==> src/rtl/display_arb_pkg.sv <==
// Shared definitions for the display-share arbiter: requester count,
// FSM state encoding and default minimum hold time.
package display_arb_pkg;

   localparam int NREQ            = 4;
   localparam int DEF_HOLD_CYCLES = 5000000;

   localparam logic ST_IDLE = 1'b0;
   localparam logic ST_OWN  = 1'b1;

   typedef enum logic {
      IDLE = ST_IDLE,
      OWN  = ST_OWN
   } state_t;

   function automatic logic [NREQ-1:0] onehot(input logic [1:0] idx);
      logic [NREQ-1:0] r;
      r      = '0;
      r[idx] = 1'b1;
      return r;
   endfunction

endpackage

==> src/rtl/rr_next_sel.sv <==
// Round-robin picker: first set request strictly after ptr, wrapping,
// with ptr itself considered last unless excluded.
module rr_next_sel
   import display_arb_pkg::*;
(
   input  logic [NREQ-1:0] req,
   input  logic [1:0]      ptr,
   input  logic            excludeOwner,
   output logic            valid,
   output logic [1:0]      sel
);

   logic [NREQ-1:0] cand;
   logic [1:0]      idx;

   // Scan from the farthest position down so the nearest candidate wins.
   always_comb begin
      cand = req;
      if (excludeOwner) cand[ptr] = 1'b0;
      valid = 1'b0;
      sel   = ptr;
      idx   = '0;
      for (int k = NREQ; k >= 1; k--) begin
         idx = ptr + 2'(k);
         if (cand[idx]) begin
            valid = 1'b1;
            sel   = idx;
         end
      end
   end

endmodule

==> src/rtl/display_share_arbiter.sv <==
// Time-shares the 4-digit display path between four requesters with
// round-robin grants and a minimum hold time per owner.
module display_share_arbiter #(
   parameter int HOLD_CYCLES = 5000000,
   parameter int NREQ        = 4
) (
   input  logic              clk5,
   input  logic              resetn,
   input  logic [NREQ-1:0]   req,
   input  logic [16*NREQ-1:0] reqVal,
   input  logic [4*NREQ-1:0] reqPoint,
   output logic [NREQ-1:0]   grant,
   output logic [15:0]       dispVal,
   output logic [3:0]        point,
   output logic              busy
);
   import display_arb_pkg::*;

   localparam int             CW       = $clog2(HOLD_CYCLES);
   localparam logic [CW-1:0]  HOLD_MAX = CW'(HOLD_CYCLES - 1);

   state_t        state;
   logic [CW-1:0] holdCnt;
   logic [1:0]    ptr;

   logic          nxtValid;
   logic [1:0]    nxtSel;
   logic          load;
   logic          goIdle;
   logic          active;
   logic [1:0]    outSel;

   rr_next_sel u_rr (
      .req          (req),
      .ptr          (ptr),
      .excludeOwner (state == OWN),
      .valid        (nxtValid),
      .sel          (nxtSel)
   );

   // load: a new owner takes the display this edge; goIdle: owner released
   // with nobody waiting.
   always_comb begin
      load   = 1'b0;
      goIdle = 1'b0;
      case (state)
         IDLE: load = nxtValid;
         OWN: begin
            if (!req[ptr]) begin
               load   = nxtValid;
               goIdle = !nxtValid;
            end else if (holdCnt == HOLD_MAX) begin
               load = nxtValid;
            end
         end
         default: ;
      endcase
      active = load || (state == OWN && !goIdle);
      outSel = load ? nxtSel : ptr;
   end

   always_ff @(posedge clk5 or negedge resetn) begin
      if (!resetn) begin
         state   <= IDLE;
         holdCnt <= '0;
         ptr     <= 2'd3;
         grant   <= '0;
         dispVal <= 16'h0000;
         point   <= 4'b0000;
         busy    <= 1'b0;
      end else begin
         if (load) begin
            state   <= OWN;
            holdCnt <= '0;
            ptr     <= nxtSel;
            grant   <= onehot(nxtSel);
         end else if (goIdle) begin
            state   <= IDLE;
            grant   <= '0;
         end else if (state == OWN && holdCnt != HOLD_MAX) begin
            holdCnt <= holdCnt + 1'b1;
         end
         busy <= active;
         if (active) begin
            dispVal <= reqVal[{outSel, 4'b0000} +: 16];
            point   <= reqPoint[{outSel, 2'b00} +: 4];
         end else begin
            dispVal <= 16'h0000;
            point   <= 4'b0000;
         end
      end
   end

endmodule

==> config.mk <==
export PLATFORM = ihp-sg13g2
export DESIGN_NAME = display_share_arbiter
export DESIGN_NICKNAME = d
export VERILOG_FILES = /design/src/rtl/display_arb_pkg.sv /design/src/rtl/rr_next_sel.sv /design/src/rtl/display_share_arbiter.sv
export SDC_FILE = /design/constraint.sdc
export NUM_CORES = 1
export LEC_CHECK = 0
export ABC_AREA = 1
export BUFFER_PORTS_ARGS = -buffer_cell sg13g2_buf_2
export CELL_PAD_IN_SITES_DETAIL_PLACEMENT = 1
export CELL_PAD_IN_SITES_GLOBAL_PLACEMENT = 1
export CORE_MARGIN = 25
export CORE_UTILIZATION = 36
export CTS_CLUSTER_DIAMETER = 100
export DETAILED_ROUTE_END_ITERATION = 12
export PLACE_DENSITY_LB_ADDON = 0.1
export SLEW_MARGIN = 20
export SYNTH_ARGS = -nofsm -noshare
export SYNTH_HDL_FRONTEND = slang
export SYNTH_HIERARCHICAL = 1
export SYNTH_SLANG_ARGS = --single-unit
==> constraint.sdc <==
create_clock -name clk5 -period 1.7 [get_ports clk5]
set_clock_uncertainty 0.1 [all_clocks]
set_input_delay 0.085 -clock clk5 [delete_from_list [all_inputs] [get_ports clk5]]
set_output_delay 0.085 -clock clk5 [all_outputs]
set_load 0.05 [all_outputs]
; After elaboration in Yosys (flattened, before gate mapping)
; Index checks and enable logic that the tools add are counted.
[word_totals]
register_bits = 51
inputBits = 86
output_inout_bits = 25
word_cells = 73
[op_classes]
addsub = 4
n_lt_le_gt_ge = 7
n_eq_ne = 3
n_shift = 2
n_mux = 37
n_bitwise = 3
reduce_logical = 10
[op_table]
columns = operator, n
row1 = $mux 23, 3
row2 = $shiftx 64x7->16, 1
row3 = $add 23x1->23 const B, 1
row4 = $eq 23x23->1 const B, 1
row5 = $ne 23x23->1 const B, 1
row6 = $mux 1, 17
row7 = $mux 16, 1
row8 = $mux 4, 4
row9 = $shiftx 16x5->4, 1
row10 = $lt 2x3->1 const B, 5
row11 = $bmux 1 s2, 5
row12 = $mux 2, 4
row13 = $add 2x2->2 const B, 2
row14 = $and 4x4->4, 1
row15 = $demux 1 s2, 2
row16 = $ge 2x1->1 const B, 2
row17 = $logic_and 1x1->1, 4
row18 = $not 4->4, 1
row19 = $reduce_bool 2->1, 2
row20 = $add 2x1->2 const B, 1
row21 = $logic_not 1->1, 2
row22 = $ne 2x2->1 const B, 1
row23 = $pmux 1 s2, 1
row24 = $reduce_and 2->1, 1
row25 = other kinds (2), 2

; Logic depth before layout (Yosys ltp)
[depth]
depth_word = 20
ltp_mapped = 18
mapped_depth_nobuf = 15

; Hierarchy
; Netlist, hierarchy kept.
[by_module_without_submodules]
columns = mod, n_inst, cells_each, area_per_inst_um2, seq_area_each_um2
row1 = display_share_arbiter, 1, 392, 5437.6, 2498.4
row2 = rr_next_sel, 1, 41, 411.8, 0.0

; Worst setup path after synthesis
; Ideal clock, no wire load.
[synth_path]
path_kind = flip-flop to flip-flop
start = register holdCnt[0]
end = register dispVal[0]
setup_ps = 126
arrival_ps = 1329
required_ps = 1474
path_slack_ps = 144
path_stages_with_launch = 14
n_path_buf = 3
synth_period_minus_slack_ps = 1556
cell_sequence = dfrbpq_1 > nand2_2 > nor3_2 > nand3_1 > inv_1 > nand2_1 > nand2_1 > buf_8 > nand3_1 > buf_2 > buf_1 > nand3_1 > nand3_1 > a21oi_1
[synth_between]
elab_chain_cells = 7
elab_cells_between_ends = 8
classes_between = 1 x eq/ne / 1 x shift / 5 x mux / 1 x reduce/logical
[synth_rtl]
columns = element, line
row1 = "start, declared", display_share_arbiter.sv:23  ; logic [CW-1:0] holdCnt;
row2 = "start signal, assigned", display_share_arbiter.sv:81  ; holdCnt <= holdCnt + 1'b1;
row3 = $eq 23x23->1 (*), display_share_arbiter.sv:52  ; end else if (holdCnt == HOLD_MAX) begin
row4 = $mux 1 (*), display_share_arbiter.sv:52
row5 = $mux 1 (*), display_share_arbiter.sv:49  ; if (!req[ptr]) begin
row6 = $pmux 1 s2 (*), display_share_arbiter.sv:46  ; case (state)
row7 = $mux 2, --
row8 = $shiftx 64x7->16, display_share_arbiter.sv:85  ; dispVal <= reqVal[{outSel, 4'b0000} +: 16];
row9 = $mux 16 (*), display_share_arbiter.sv:84  ; if (active) begin
row10 = "end signal, assigned", display_share_arbiter.sv:85
row11 = "end, declared", display_share_arbiter.sv:13  ; output logic [15:0] dispVal,
; Mark *: on every way between the ends. The rest lies on a longest branch, timed or not.
; A chain may end at the register's enable or synchronous reset.

; Worst setup path after layout
[layout_path]
start = register ptr[0]
end = register dispVal[4]
[layout_between]
elab_cells_between_ends = 40
classes_between = 3 x add/sub / 2 x order compare / 1 x shift / 27 x mux / 2 x bitwise / 5 x reduce/logical
[layout_lines]
columns = element, line
row1 = "start, declared", display_share_arbiter.sv:24  ; logic [1:0] ptr;
row2 = "start signal, assigned", display_share_arbiter.sv:75  ; ptr <= nxtSel;
row3 = $lt 2x3->1 (implied by the code) / $ge 2x1->1 (equally long branches), rr_next_sel.sv:19  ; if (excludeOwner) cand[ptr] = 1'b0;
row4 = $logic_and 1x1->1 (implied by the code), rr_next_sel.sv:19
row5 = $mux 1 (implied by the code), rr_next_sel.sv:19
row6 = $demux 1 s2, rr_next_sel.sv:19
row7 = $not 4->4 (no line), --
row8 = $and 4x4->4 (no line), --
row9 = $mux 4, rr_next_sel.sv:19
row10 = $bmux 1 s2, rr_next_sel.sv:25  ; if (cand[idx]) begin
row11 = $mux 1 (implied by the code), rr_next_sel.sv:25
row12 = $mux 2 (2 in a row), rr_next_sel.sv:25
row13 = $mux 2 (*), rr_next_sel.sv:25
row14 = via nxtSel[1], display_share_arbiter.sv:27  ; logic [1:0] nxtSel;
row15 = $mux 2 (*), --
row16 = $shiftx 64x7->16 (*), display_share_arbiter.sv:85
row17 = $mux 16 (*), display_share_arbiter.sv:84
; The timed path passes the listed nets; every way through them passes the cells marked *. The select of a mux whose other input is x is not followed.

==> results.cfg <==
[outcome]
outcome = complete, no violations

[global_route]
grt_pass1_wl_um = 25700
grt_overflow = 0
track_usage_pct = 7.28
grt_pass1_vias = 3764
grt_max_degree = 9
antenna_found_initial = 0

[route]
wl_metal4_um = 361
drc = 0
dr.pass1.iters = 4
wl_metal2_um = 9960
dr_wl_metal3_um = 7050
wl_per_cell_um = 26.2
ant_nets = 0
viasPerCell = 5.48
drtIter0Drc = 208
dr_total_vias = 3633
totalWireLength_um = 17400

[yosys]
syn_area_um2 = 5850
ys_warn_count = 4
ys_types = 26
ys_seq_elements = 51
syn_nets = 519
synth-seq-area-share_pct = 42.7
synthesis.instances = 433
avgSynthCellArea_um2 = 13.5

[cts]
cts_buffer_depth = 2
path_clk_slew_ns = 0.05
clk-insertion-delay-late_ns = 0.25
clockRootBuffer = buf_4
htreeDepth = 3
cts_buffers = 9
clock-sinks = 51
cts_tree = done

[power_and_ir_drop]
power.density_nw_per_um2 = 879
irDropWorstVdd_mv = 11.6
cellLeakagePower_nw = 452

[setup_path]
crit_type = reg -> reg
critPathArrivalTime_ns = 1.71
start_kind = flop
end_kind = flop
crit_required_ns = 1.72
critPathMaxFanout = 8

[floorplanning]
coreArea_um2 = 15800
ios = 111
rows = 33
die_x_um = 177
die_y_um = 177
start_util_pct = 37.0
taps = 0
dieArea_um2 = 31500

[sta]
final-setup-viol-count = 0
worst_pin_slew_ns = 0.246
final-hold-violation-count = 0
fmax_mhz = 593
finalCritPeriodShare_pct = 99.2
finalMaxSlewViolations = 0
rsz0062_at_grt = yes
final.setup.tns_ns = 0
fin_crit_ns = 1.69
slew_headroom_pct = 90.2
drv_fanout = 0

[cells_and_area]
final_cell_mix = 128 x buf_2, 71 x nand3_1, 61 x inv_1
fin_nets = 746
areaGrowthSynthToFinish_pct = 43.5
antenna_cells = 0
final_common_cell = buf_2
layout-drive-gt1-share_pct = 31.1
nFillCells = 1144
post-route-util_pct = 53.1

[placement]
dpl.hpwl_um = 13400
place_congestion = 0.567
portBuffers = 110

[min_path]
hp-class = in -> reg

[flow_run]
cap_viol_max_count = 0
[timing repair]
item	in CTS	in global routing
hold buffers	30	5
pin swaps	2	28
gates resized for setup	10	40
hold endpoints to repair	20	3
setup buffers	2	22
endpoints found under the setup margin	21	31
[area by class of cell]
cell class | instances | area [um2] | share of cell area [%]
Sequential cell | 51 | 2500 | 29.8
Inverter | 63 | 359 | 4.28
Multi-Input combinational cell | 296 | 2820 | 33.6
Clock inverter | 5 | 27.2 | 0.324
Clock buffer | 9 | 131 | 1.56
Timing Repair Buffer | 239 | 2550 | 30.4
[flip-flops by register name, summed over array words and instances, names as in the netlist]
name / cells
state: 1
grant: 4
dispVal: 16
ptr: 2
busy: 1
point: 4
holdCnt: 23
[per-stage QoR]
stage | cells | cell area [um2] | hold slack [ns] | total power (W) | worst slack [ns]
2_1_floorplan | 433 | 5850 | 0.0820 | 0.00490 | 0.144
3_3_place_gp | 592 | 7290 | 0.185 | 0.00625 | 0.0100
3_5_place_dp | 592 | 7290 | 0.191 | 0.00634 | -0.0277
4_1_cts | 638 | 7980 | 0.0000825 | 0.00695 | 0.00426
5_1_grt | 663 | 8390 | 0.00536 | 0.00793 | -0.111
6_report | 663 | 8390 | 0.0139 | 0.00738 | 0.0134
[critical path: stages, from the launching register on]
cell	delay [ns]
dfrbpq_1	0.20
inv_2	0.05
buf_8	0.09
inv_4	0.04
nand2_2	0.03
nand2_2	0.07
nand2_2	0.05
buf_1	0.08
o21ai_1	0.05
a22oi_1	0.13
inv_2	0.07
o21ai_1	0.16
buf_2	0.16
buf_4	0.13
nand3_1	0.10
a21oi_1	0.08
[Yosys cell counts]
cell      number  area (um2)
dfrbpq_1      51        2500
nand2_1       34         247
inv_2          1        7.26
nand2b_1      41         372
buf_1         12        87.1
xnor2_1        1        14.5
nor3_1        11        99.8
a21o_1         3        38.1
a21oi_1       34         308
xor2_1         1        14.5
nor3_2         4        65.3
nand4_1        2        21.8
buf_8          1        23.6
nand2_2       16         174
buf_2          9        81.6
inv_4          1        10.9
nand3b_1      20         254
a22oi_1        5        54.2
inv_1         61         332
o21ai_1       20         181
buf_16         1        45.4
nand3_1       71         644
a221oi_1       1        14.5
nor2_2         5        54.4
nor2_1        22         160
nor2b_1        5        45.4
[path summary, 6_finish.rpt]
| check | startpoint | endpoint | slack, ns | cells after the start |
|---|---|---|---|---|
| max | ptr[0] | dispVal[4] | 0.01 | 15 |
| min | reqPoint[7] | point[3] | 0.01 | 4 |
| max reg2reg | ptr[0] | dispVal[4] | 0.01 | 15 |
| min reg2reg | grant[1] | grant[1] | 0.20 | 2 |
| max in group asynchronous | resetn | dispVal[8] | 0.67 | 4 |
| min in group asynchronous | resetn | holdCnt[3] | 0.36 | 2 |
[cell families after synthesis]
logic type / Yosys count / synth area share (%)
buf+inv: 86 / 10.0
xor+xnor: 2 / 0.496
simple gates: 231 / 36.5
flops: 51 / 42.7
compound gates: 63 / 10.2
[power by group]
part           switching, W  internal (W)
Clock              0.000283      0.000204
Combinational       0.00254       0.00205
Sequential        0.0000831       0.00222
Total               0.00291       0.00447
[routing by layer]
| metal | share of wire [%] | global-route usage, % |
|---|---|---|
| Metal2 | 57 | 19.5 |
| Metal3 | 41 | 10.6 |
| Metal4 | 2.1 | 0 |
| Metal5 | 0.063 | 0 |
Power figures use the tool's default switching activity.
